==> config.mk <==
export PLATFORM = ihp-sg13g2
export DESIGN_NAME = ddr_data_burst
export DESIGN_NICKNAME = d
export VERILOG_FILES = /design/src/rtl/ddr_data_burst.sv
export SDC_FILE = /design/constraint.sdc
export NUM_CORES = 1
export LEC_CHECK = 0
export BUFFER_PORTS_ARGS = -buffer_cell sg13g2_buf_2
export CORE_ASPECT_RATIO = 0.9
export CORE_UTILIZATION = 46
export DETAILED_ROUTE_END_ITERATION = 7
export GPL_TIMING_DRIVEN = 0
export PLACE_DENSITY = 0.88
export SYNTH_ARGS = -nofsm -noshare
export SYNTH_HDL_FRONTEND = slang
export SYNTH_SLANG_ARGS = --single-unit
==> constraint.sdc <==
create_clock -name CK_t -period 1.1 [get_ports CK_t]
set_input_delay 0.22 -clock CK_t [delete_from_list [all_inputs] [get_ports CK_t]]
set_output_delay 0.22 -clock CK_t [all_outputs]
set_load 0.05 [all_outputs]
==> src/rtl/ddr_data_burst.sv <==
// ---------------------------------------------------------------------------
// ddr_data_burst
// DQ/DQS burst sequencer for a DDR data lane. It takes one-cycle start pulses
// from the CAS timing controller, runs a preamble, the burst itself and a
// one-cycle postamble, and drives the write strobe, the output enables and
// the write beat-pair register. On reads it captures dq_in one cycle late.
//
// Ports
//   CK_t        clock, rising edge
//   reset_n     asynchronous active-low reset
//   wr_rdy      write burst start pulse
//   rd_rdy      read burst start pulse
//   wr_pre      write preamble length (1..MAX_PRE, anything else -> 1)
//   rd_pre      read preamble length  (1..MAX_PRE, anything else -> 1)
//   bc4         1 = BC4 (2 burst cycles), 0 = BL8 (4 burst cycles)
//   wdata_in    write beat pair, taken while wdata_req is high
//   dq_in       read beat pair from the device
//   wdata_req   request for the next write beat pair
//   dq_out      registered write beat pair
//   dq_oe       DQ output enable
//   dqs_oe      DQS output enable
//   dqs_t       DQS strobe level
//   rdata       captured read beat pair
//   rdata_vld   rdata valid
//   busy        sequencer not idle
//   burst_done  pulse in the final burst cycle
//   err         pulse marking a rejected start request
// ---------------------------------------------------------------------------
module ddr_data_burst #(
    parameter int DQ_W    = 8,
    parameter int MAX_PRE = 2
) (
    input  logic              CK_t,
    input  logic              reset_n,
    input  logic              wr_rdy,
    input  logic              rd_rdy,
    input  logic [1:0]        wr_pre,
    input  logic [1:0]        rd_pre,
    input  logic              bc4,
    input  logic [2*DQ_W-1:0] wdata_in,
    input  logic [2*DQ_W-1:0] dq_in,
    output logic              wdata_req,
    output logic [2*DQ_W-1:0] dq_out,
    output logic              dq_oe,
    output logic              dqs_oe,
    output logic              dqs_t,
    output logic [2*DQ_W-1:0] rdata,
    output logic              rdata_vld,
    output logic              busy,
    output logic              burst_done,
    output logic              err
);

    localparam int CNT_MAX = (MAX_PRE > 4) ? MAX_PRE : 4;
    localparam int CW      = (CNT_MAX > 2) ? $clog2(CNT_MAX) : 1;

    typedef enum logic [1:0] {D_IDLE, D_PRE, D_BURST, D_POST} state_t;

    state_t            state_q, state_d;
    logic [CW-1:0]     cnt_q, cnt_d;
    logic [CW-1:0]     pre_last_q, pre_last_d;   // preamble length minus one
    logic              dir_wr_q, dir_wr_d;
    logic              bc4_q, bc4_d;
    logic              post_pend_q, post_pend_d; // pulse seen in D_POST
    logic              err_d;
    logic              seamless;
    logic              wreq_q;
    logic              dq_oe_q, dqs_oe_q, dqs_t_q, busy_q, burst_done_q, err_q;
    logic              rdata_vld_q;
    logic [2*DQ_W-1:0] dq_out_q, rdata_q;

    logic last_pre, last_burst, any_rdy, same_rdy, opp_rdy;

    // Index of the final burst cycle for a given burst-length selection.
    function automatic logic [CW-1:0] blen_last(input logic b);
        return b ? CW'(1) : CW'(3);
    endfunction

    // Out-of-range preamble lengths collapse to a single cycle.
    function automatic logic [CW-1:0] pre_last_of(input logic [1:0] p);
        logic [CW-1:0] r;
        r = '0;
        if (p != 2'd0 && int'(p) <= MAX_PRE)
            r = CW'(p - 2'd1);
        return r;
    endfunction

    assign last_pre   = (cnt_q == pre_last_q);
    assign last_burst = (cnt_q == blen_last(bc4_q));
    assign any_rdy    = wr_rdy | rd_rdy;
    assign same_rdy   = dir_wr_q ? wr_rdy : rd_rdy;
    assign opp_rdy    = dir_wr_q ? rd_rdy : wr_rdy;

    always_comb begin
        state_d     = state_q;
        cnt_d       = cnt_q;
        pre_last_d  = pre_last_q;
        dir_wr_d    = dir_wr_q;
        bc4_d       = bc4_q;
        post_pend_d = 1'b0;
        err_d       = 1'b0;
        seamless    = 1'b0;
        case (state_q)
            D_IDLE: begin
                if (wr_rdy && rd_rdy) begin
                    err_d = 1'b1;
                end else if (any_rdy) begin
                    state_d    = D_PRE;
                    cnt_d      = '0;
                    dir_wr_d   = wr_rdy;
                    bc4_d      = bc4;
                    pre_last_d = wr_rdy ? pre_last_of(wr_pre) : pre_last_of(rd_pre);
                end else if (post_pend_q) begin
                    // The pulse caught during D_POST did not persist: it is lost.
                    err_d = 1'b1;
                end
            end
            D_PRE: begin
                err_d = any_rdy;
                if (last_pre) begin
                    state_d = D_BURST;
                    cnt_d   = '0;
                end else begin
                    cnt_d = cnt_q + CW'(1);
                end
            end
            D_BURST: begin
                if (last_burst) begin
                    err_d = opp_rdy;
                    if (same_rdy) begin
                        // Back-to-back burst: no preamble, burst length re-sampled.
                        seamless = 1'b1;
                        cnt_d    = '0;
                        bc4_d    = bc4;
                    end else begin
                        state_d = D_POST;
                        cnt_d   = '0;
                    end
                end else begin
                    err_d = any_rdy;
                    cnt_d = cnt_q + CW'(1);
                end
            end
            D_POST: begin
                state_d     = D_IDLE;
                cnt_d       = '0;
                post_pend_d = any_rdy;
            end
            default: begin
                state_d = D_IDLE;
                cnt_d   = '0;
            end
        endcase
    end

    // Output registers are loaded from the next-state values so that each
    // output lines up with the state it describes.
    always_ff @(posedge CK_t or negedge reset_n) begin
        if (!reset_n) begin
            state_q      <= D_IDLE;
            cnt_q        <= '0;
            pre_last_q   <= '0;
            dir_wr_q     <= 1'b0;
            bc4_q        <= 1'b0;
            post_pend_q  <= 1'b0;
            wreq_q       <= 1'b0;
            dq_oe_q      <= 1'b0;
            dqs_oe_q     <= 1'b0;
            dqs_t_q      <= 1'b0;
            busy_q       <= 1'b0;
            burst_done_q <= 1'b0;
            err_q        <= 1'b0;
            rdata_vld_q  <= 1'b0;
            dq_out_q     <= '0;
            rdata_q      <= '0;
        end else begin
            state_q      <= state_d;
            cnt_q        <= cnt_d;
            pre_last_q   <= pre_last_d;
            dir_wr_q     <= dir_wr_d;
            bc4_q        <= bc4_d;
            post_pend_q  <= post_pend_d;
            err_q        <= err_d;
            busy_q       <= (state_d != D_IDLE);
            dq_oe_q      <= (state_d == D_BURST) && dir_wr_d;
            dqs_oe_q     <= (state_d != D_IDLE) && dir_wr_d;
            // Strobe starts high on the first burst cycle and toggles after.
            dqs_t_q      <= (state_d == D_BURST) && dir_wr_d && !cnt_d[0];
            burst_done_q <= (state_d == D_BURST) && (cnt_d == blen_last(bc4_d));
            wreq_q       <= dir_wr_d &&
                            (((state_d == D_PRE) && (cnt_d == pre_last_d)) ||
                             ((state_d == D_BURST) && (cnt_d != blen_last(bc4_d))));
            rdata_vld_q  <= (state_q == D_BURST) && !dir_wr_q;
            if ((state_q == D_BURST) && !dir_wr_q)
                rdata_q <= dq_in;
            if (wdata_req)
                dq_out_q <= wdata_in;
        end
    end

    // The final-cycle request of a seamless write depends on this cycle's
    // wr_rdy, so it cannot come from a register.
    assign wdata_req  = wreq_q | (seamless & dir_wr_q);
    assign dq_out     = dq_out_q;
    assign dq_oe      = dq_oe_q;
    assign dqs_oe     = dqs_oe_q;
    assign dqs_t      = dqs_t_q;
    assign rdata      = rdata_q;
    assign rdata_vld  = rdata_vld_q;
    assign busy       = busy_q;
    assign burst_done = burst_done_q;
    assign err        = err_q;

endmodule

# Yosys cells after proc, flatten, opt, wreduce, memory -nomap -nowiden
# Cells that the tools add are included.
[word_totals]
ff_bits = 49
memories = 0
romBits = 0
out_inout_bits = 40
input_bits = 41
ram_bits = 0
latchBits = 0
word_cells = 90
[op_classes]
magnitude_cmp = 2
n_addsub = 3
eq_ne = 10
mul = 0
n_reduce_logical = 18
n_div = 0
bitwise_logic = 3
mux = 38
shifts = 0
[ops]
columns = ["operator", "count"]
rows = [
  ["two-way mux 2 bit", 17],
  ["two-way mux 1 bit", 17],
  ["case mux 2 bit (4 select lines)", 2],
  ["logical AND 1 bit", 11],
  ["== test 2 bit", 4],
  ["== test 2 bit (second input constant)", 3],
  ["nonzero test 2 bit", 3],
  ["== test 2 x 1 -> 1 bit (second input constant)", 2],
  ["<= comparator 2 bit (second input constant)", 2],
  ["subtractor 2 x 1 -> 2 bit (second input constant)", 2],
  ["case mux 1 bit (3 select lines)", 1],
  ["adder 2 x 1 -> 2 bit (second input constant)", 1],
  ["zero test 1 bit", 2],
  ["zero test 2 bit", 1],
  ["inequality test 2 bit", 1],
  ["OR 1 bit", 2],
  ["case mux 1 bit (2 select lines)", 1],
  ["AND 1 bit", 1],
  ["logical OR 1 bit", 1],
]

# Depth between registers and ports, before layout
# Gate-level depths: netlist (run 1).
[logic_depth]
word_depth = 11
mapped_depth = 8
depth_no_buf = 7

# Least setup slack after synthesis (run 1)
# Ideal clock, no wire load.
[synth_path]
path_type = "register to output"
startpoint = "register cnt_q[1]"
endpoint = "output wdata_req"
path_slack_ps = -60
path_stages_with_launch = 6
path_buffers = 1
t_required_ps = 880
arrival_ps = 940
cell_sequence = "dfrbpq_1 -> xnor2_1 -> nor3_1 -> nor2_2 -> buf_2 -> inv_1"
[synth_between]
elab_chain_cells = 5
[synth_lines]
columns = ["element", "line_no", "rtl"]
rows = [
  ["start, declared", "60", "logic [CW-1:0] cnt_q, cnt_d;"],
  ["start signal, assigned", "178", "cnt_q <= cnt_d;"],
  ["== test 2 bit", "89", "assign last_burst = (cnt_q == blen_last(bc4_q));"],
  ["two-way mux 1 bit", "128", "if (last_burst) begin"],
  ["two-way mux 1 bit", "103", "case (state_q)"],
  ["AND 1 bit", "203", "assign wdata_req = wreq_q | (seamless & dir_wr_q);"],
  ["OR 1 bit", "203", ""],
  ["end, declared", "42", "output logic wdata_req,"],
]
# Every way passes these cells.

# Worst setup path in the final report (run 1)
[layout_path]
startpoint = "register cnt_q[0]"
endpoint = "output wdata_req"
# Same word-level chain as after synthesis.

==> results.md, run 1 <==
Clock network:
- The clock passes through at most 2 buffers.
- The tree is rooted in a sg13g2_buf_4.
- For this design, the CTS-stage hold fixing added 0 buffers.
- The clock sink count is 49.
- The number of clock buffers added by TritonCTS is 9.
- The clock reaches the later pin of the worst-skew pair after 0.23 ns.
- The maximum level of the CTS H-tree is 3.
- TritonCTS built the clock tree.
- After clock tree synthesis, the clock-pin slew on the worst setup and hold paths is 0.05 ns.

Critical path:
- For the worst setup path, the data required time is 0.88 ns.
- The depth of the worst register-to-register path is 8.
- The critical-path maximum fanout is 8.
- The worst setup path is launched from a flop.
- The type of the setup path with the least slack is reg2out.
- The capturing element type of the critical path is a primary output.
- For the worst setup path, the data arrival time is 1.07 ns.

Synthesis:
- For this run, the number of Yosys warnings is 1.
- The number of nets handed over by synthesis was 206.
- The netlist area before placement is 3908 µm².
- The cell count after synthesis is 165.
- The post-synthesis area per instance is 23.69 µm².
- The sequential element share of the synthesized area is 0.6142.
- The distinct cell type count after synthesis is 32.
- The register bit count reported by yosys is 49.

Timing:
- The worst clock skew is 0.006977 ns.
- The smallest setup slack after layout is -0.1932 ns.
- For the pin with the worst max-slew slack, the measured transition is 0.2312 ns.
- Setup violations remaining at the end of the flow were counted as 21.
- The minimum clock period after layout is 1.293 ns.
- The max-fanout violation count came to 0.
- The count of final hold-check violations was 0.
- The tightest slew margin relative to the limit is 0.9078.
- Derived from the worst setup path, the maximum achievable clock frequency is 773.3 MHz.
- The number of max-slew violations in the final report is 0.
- Setup repair after global routing could not meet its margin everywhere.
- Of the available clock period, the critical path in the final layout requires 1.176.

Worst hold path:
- The count of cells along the worst hold path is 2.
- The kind of path behind the tightest hold check is in2reg.

Layout:
- Of the cells placed in the final design, the portion with a size suffix greater than 1 is 0.4112.
- The number of nets in the layout is 340.
- In the final layout, flip-flops and latches occupy 2408 µm².
- The multi-input logic area is 1403 µm².
- The cell area after layout is 5528 µm².
- The total inserted antenna cells is 0.
- The filler cells instantiated in the layout total 339.
- Relative to the synthesized area, the layout overhead comes to 41.46%.

Placed design:
- The number of I/O port buffers is 79.
- The placed instances occupy a cell area of 4750 µm².
- At the placement stage, the worst setup path has a slack of -0.4690 ns.
- Routability-driven placement finished with a final weighted congestion of 0.5109.
- The detailed placement HPWL is 5921 µm.

Routing:
- The number of nets with antenna violations after detailed routing is 0.
- The violation count after the first detailed-routing iteration is 83.
- The number of design rule violations left after detail routing is 0.
- The first detailed-routing pass ran for 4 iterations.
- Wire segments on Metal3 add up to 3761 µm in the final route.
- Wire segments on Metal4 add up to 144 µm in the final route.
- The total number of vias is 1708.
- The detail-routed via count per cell is 5.618.
- In the final routing, the length of wire on Metal2 measures 4490 µm.
- The total wire length after detailed routing is 8396 µm.
- The mean routed wirelength per cell is 27.62 µm.

Global route:
- The via count of the first global-routing pass was 1735.
- The first global-routing pass estimated 12060 µm of wire.
- The final global-route overflow total is 0.
- In the global route stage, overall resource usage came out at 0.06722.
- The number of antenna violations at the first check in global routing is 0.
- The pin count of the biggest net entering global routing is 9.

Die:
- The die is 122.4 µm tall.
- The initial utilization of the core area, before any placement, comes to 0.4871.
- Measured along the x axis, the die boundary spans 132.2 µm.
- Tap insertion was completed with 0 tapcells.
- The die footprint is 16180 µm².
- The core box area is 8023 µm².
- 81 I/O pins were placed.
- The count of standard-cell rows is 22.

Power:
- The worst-case IR drop observed on VDD is 0.01165 V.
- For this design the static power due to leakage is 209.2 nW.
- The power density over cell area is 1539 nW/µm².

Flow run:
- The max capacitance violation total is 0.

Outcome:
- The checks that failed: setup timing.
- The run finished, with violations left.
==> report_power, final <==
group	switching, mW	internal, mW	total [mW]
registers	0.269	3.52	3.79
clock network	0.390	0.320	0.710
logic	2.21	1.80	4.01
total	2.87	5.64	8.51
==> cell families after synthesis <==
family / after synthesis / share of synthesized area
muxes: 34 / 0.1583
buffers and inverters: 13 / 0.03436
xor gates and xnor gates: 7 / 0.02600
AOI/OAI and AO/OA: 19 / 0.04966
DFF: 49 / 0.6142
and+or+nand+nor: 43 / 0.1175
==> synthesized netlist by cell type (all sizes together) <==
master / instances / area, µm²
dfrbpq: 49 / 2400
mux2: 34 / 618.7
a21oi: 9 / 81.65
inv: 8 / 45.36
and2: 7 / 63.50
nand2b: 6 / 59.88
buf: 5 / 88.91
nand3b: 5 / 63.50
nor2: 5 / 47.17
xnor2: 5 / 72.58
nand2: 4 / 32.66
o21ai: 4 / 36.29
and3: 3 / 38.10
nand4: 3 / 32.66
a21o: 2 / 25.40
a221oi: 2 / 29.03
a22oi: 2 / 21.70
nand3: 2 / 18.14
nor3: 2 / 18.14
xor2: 2 / 29.03
and4: 1 / 14.52
nor2b: 1 / 9.072
nor4: 1 / 21.77
or2: 1 / 10.89
or3: 1 / 12.70
or4: 1 / 16.33
==> area by class of cell <==
cell class                 instances  share of cell area
sequential                        49              0.4355
multi-input combinational        103              0.2537
timing repair buffer             125              0.2530
clock buffer                       9             0.02363
buffer                             3             0.01674
inverter                           8             0.01050
clock inverter                     7            0.006892
==> sequential cells by signal, indices dropped and copies added (netlist names), 2 cells and up <==
signal      cells
dq_out         16
pre_last_q      2
state_q         2
cnt_q           2
rdata          16
==> cells in the final DEF, fill, tap and decap left out, types with 3 or more instances in the layout <==
cell	n
sg13g2_dfrbpq_1	45
sg13g2_and2_1	6
sg13g2_buf_2	79
sg13g2_o21ai_1	4
sg13g2_nor2_2	3
sg13g2_dfrbpq_2	4
sg13g2_nand2_1	3
sg13g2_xnor2_1	5
sg13g2_buf_4	9
sg13g2_inv_1	13
sg13g2_a21oi_1	7
sg13g2_nand2b_1	4
sg13g2_buf_8	7
sg13g2_buf_1	34
sg13g2_nand4_1	3
sg13g2_buf_16	8
sg13g2_nand3b_1	5
sg13g2_mux2_1	33
==> metrics by stage <==
step	power (mW)	TNS, ns	utilization	hold slack [ns]	cells
after CTS	8.129	-2.206	0.6574	0.1717	295
final	8.510	-1.538	0.6891	0.1787	304
after global routing	8.870	-3.312	0.6891	0.1585	304
after floorplan	6.066	-0.008962	-	0.2760	165
after global placement	6.875	-2.390	0.5794	0.2880	244
after detailed placement	6.978	-8.832	0.5920	0.2960	258
==> layer usage <==
layer,GRT usage,share of wire,up-vias
Metal3,0.1116,0.45,26
Metal4,0.001705,0.017,0
Metal2,0.1611,0.53,781
Metal1,-,-,901
Metal5,0,0,-
==> path summary, 6_finish.rpt <==
kind                        startpoint   endpoint  slack, ns
setup / recovery              cnt_q[0]  wdata_req      -0.19
hold / removal             wdata_in[5]  dq_out[5]       0.18
setup reg to reg            state_q[1]     wreq_q      -0.18
hold reg to reg            post_pend_q        err       0.31
max in group asynchronous      reset_n  dq_out[1]       0.23
min in group asynchronous      reset_n  rdata[14]       0.33
==> critical path, stage by stage, from the launching register on <==
cell	delay, ns
sg13g2_dfrbpq_2	0.21
sg13g2_buf_8	0.08
sg13g2_nand3b_1	0.12
sg13g2_nor3_2	0.11
sg13g2_nor2_2	0.07
sg13g2_buf_8	0.09
sg13g2_buf_16	0.07
sg13g2_inv_8	0.02
sg13g2_buf_16	0.07
==> what timing repair did <==
action | CTS | global route
setup endpoints to repair | 41 | 40
resized for setup | 34 | 21
setup buffers | 31 | 16
pin swaps | 12 | 13
endpoints found under the hold margin | 0 | 0
(Power assumes the default switching activity.)
==> inputs of run 2 (changes only) <==
CORE_ASPECT_RATIO = 1.5   (was 0.9)
CORE_UTILIZATION = 50   (was 46)
PLACE_DENSITY = 0.91   (was 0.88)
clock period = 1.45 ns   (was 1.1 ns; I/O delays follow)
==> run 2 against run 1 <==
Compared with the run above:
- the run now ends clean
- cell count decreased by 6.3%
- sequential power shrank 24%
- highest routed layer unchanged
- count of clock-buffer cells in the layout did not move
- setup slack gained 0.27 ns
- hold slack gained 0.069 ns
- clock power down 25%
==> results.md, run 2 (same netlist as run 1, synthesis figures left out) <==
Timing:
- The smallest setup slack after layout is 0.07547 ns (+0.2686 ns).
- The maximum clock frequency is 727.5 MHz.
- The tightest slew margin relative to the limit is 0.9060 (-0.001817).
- The number of max-slew violations in the final report is 0 (unchanged).
- The worst clock skew is 0.005948 ns (-0.001029 ns).
- The share of the cycle needed by the critical path after routing is 0.9480.
- The post-route worst hold slack was 0.2473 ns (+0.06860 ns).
- The transition at the pin with the smallest max-transition slack is 0.2358 ns (+0.004556 ns).
- The count of final hold-check violations is 0 (unchanged).
- The total of endpoints with negative setup slack in the final report is 0 (-100%).
- Subtracting the final worst setup slack from the clock period gives 1.375 ns.
- The max-fanout violation count was 0 (unchanged).

Placed design:
- The pre-CTS setup slack is -0.3312 ns (+0.1378 ns).
- The post-placement cell count is 258 (unchanged).
- The detailed placement HPWL came to 6151 µm (+3.9%).
- The placer congestion estimate came to 0.5196 (+1.7%).
- The instance area after placement is 4727 µm² (-0.50%).
- The number of I/O port buffers is 79 (unchanged).

Routing:
- The violation count after the first detailed-routing iteration is 66 (-20%).
- The number of design rule violations left after detail routing is 0 (unchanged).
- The mean routed wirelength per cell is 27.60 µm (about the same).
- The number of nets with antenna violations after detailed routing is 0 (unchanged).
- The total wire length after detailed routing is 7865 µm (-6.3%).
- The detail-routed via count per cell was 5.656 (+0.67%).
- The count of TritonRoute iterations in the first routing pass is 4 (unchanged).
- The total number of vias is 1612 (-5.6%).

Flow run:
- The max capacitance violation total came to 0 (unchanged).

Critical path:
- The critical path in this run is classified as reg2out.
- The slowest stage of the critical path belongs to the cell sg13g2_dfrbpq_1.
- The data arrival time of the critical path is 1.08 ns (about the same).
- The signal on the critical path passes through xnor2_1 > nor3_2 > nor2_2 > buf_16 > inv_8 > buf_16.
- The critical-path maximum fanout is 6 (-2).
- The worst setup path is launched from a flop.
- The worst setup path is captured at a primary output.
- The data required time of the worst path came to 1.16 ns (+0.28 ns).
- The dominant cell type by count on the critical path is sg13g2_buf_16.
- The delay contributed by the slowest stage of the critical path is 0.27 ns (+0.06 ns).

Die:
- The die width came to 107.2 µm (-19%).
- The core box area is 7570 µm² (-5.7%).
- The I/O pin total came to 81 (unchanged).
- The count of standard-cell rows is 28 (+27%).
- The initial standard-cell utilization of the core is 0.5163 (+0.02919).
- The floorplan die height was 143.3 µm (+17%).
- The die footprint is 15360 µm² (-5.1%).
- The well tap count is 0 (unchanged).

Clock network:
- The number of hold-repair buffers added at the cts stage is 0 (unchanged).
- TritonCTS built the clock tree.
- The number of buffers added by the clock tree synthesis step was 9 (unchanged).
- The insertion delay to the later sink of the worst-skew pair was 0.23 ns (about the same).
- The register clock-pin slew on the reported worst setup and hold paths came to 0.05 ns (about the same).
- The number of buffers between clock root and the deepest sink is 2 (unchanged).
- The clock sink count is 49 (unchanged).
- The maximum level of the CTS H-tree was 3 (unchanged).
- The cell sitting at the root of the clock tree is a sg13g2_buf_4.

Global route:
- The number of antenna violations at the first check in global routing came to 0 (unchanged).
- The global-route total usage across every layer is 0.07237 (+0.005147).
- The pin count of the biggest net entering global routing is 9 (unchanged).
- The via count of the first global-routing pass is 1665 (-4.0%).
- The first-pass GRT wire length was 11610 µm (-3.8%).
- The final global-route overflow total came to 0 (unchanged).

Layout:
- The layout cell share with drive strength beyond 1 is 0.3895 (-0.02171).
- The end-of-flow core utilization came to 0.6743 (-0.01480).
- Relative to the synthesized area, the layout overhead comes to 30.59%.
- The number of nets in the layout is 321 (-5.6%).
- The number of standard cells in the layout, taps in and fillers out was 285 (-6.3%).
- The total inserted antenna cells is 0 (unchanged).
- The leading cell type in the layout, fill and taps excluded is sg13g2_buf_2.
- The cell area after layout is 5104 µm² (-7.7%).
- The library cells used most frequently in the layout, excluding fill and tap cells, are sg13g2_buf_2 (80), sg13g2_dfrbpq_1 (47), sg13g2_mux2_1 (33).

Worst hold path:
- The min-delay analysis places its worst path in the category in2reg.

Power:
- The maximum vdd drop was 0.004280 V (-63%).
- The power density over cell area is 1180 nW/µm² (-23%).
- The leakage dissipation was 194.9 nW (-6.8%).

Outcome:
- The flow ran to the end, and the final reports show no timing, DRC or antenna violations.
## run 2: cell count changes in the layout (fill, tap and decap cells not counted), moves of 2 or more
cell / before / now
sg13g2_a21oi_1: 7 / 9
sg13g2_a21oi_2: 2 / 0
sg13g2_buf_1: 34 / 24
sg13g2_buf_16: 8 / 3
sg13g2_buf_8: 7 / 2
sg13g2_dfrbpq_1: 45 / 47
sg13g2_dfrbpq_2: 4 / 2
## run 2: through the flow
stage                TNS, ns  power (mW)
floorplan                  0       4.598
global placement           0       5.210
detailed placement    -2.104       5.295
CTS                 -0.04212       5.993
global route        -0.01194       6.292
finish                     0       6.024
## run 2: what timing repair did
item                                    4_1_cts  5_1_grt
pin swaps                                     4        5
setup buffers                                 3       10
endpoints found under the setup margin       15       10
resized for setup                            14        8
## run 2: power by group
group	total [mW]	switching, mW	internal [mW]
Sequential	2.87	0.202	2.67
Clock	0.536	0.293	0.243
Combinational	2.62	1.56	1.06
Total	6.02	2.05	3.97
## run 2: final timing paths
path / from / to / slack, ns / cells past startpoint
min in group asynchronous: reset_n / dq_out[9] / 0.35 / 2
setup / recovery: cnt_q[1] / wdata_req / 0.08 / 6
hold reg to reg: post_pend_q / err / 0.31 / 2
setup reg to reg: state_q[1] / wreq_q / 0.12 / 8
max in group asynchronous: reset_n / rdata[8] / 0.43 / 4
hold / removal: dq_in[15] / rdata[15] / 0.25 / 2
## run 2: area by class of cell
class	count	area, µm²
plain buffers	3	56.25
clock buffers	9	130.6
clock inverters	7	38.10
fillers	344	2466
inverters	8	58.06
multi-input cells	103	1390
flip-flops and latches	49	2404
repair buffers	106	1027
## run 2: worst max-delay path, delay by kind of cell (launching register included)
kind / cells / cell delay, ns
XOR/XNOR: 1 / 0.14
buffers and inverters: 3 / 0.20
flip-flops: 1 / 0.27
AND/OR/NAND/NOR: 2 / 0.26
## run 2: metal layers
layer,GRT usage,routed length [µm],vias to the layer above
Metal5,0,0,-
Metal4,0.005308,130,0
Metal3,0.09361,2828,29
Metal2,0.2036,4906,728
Metal1,-,-,855
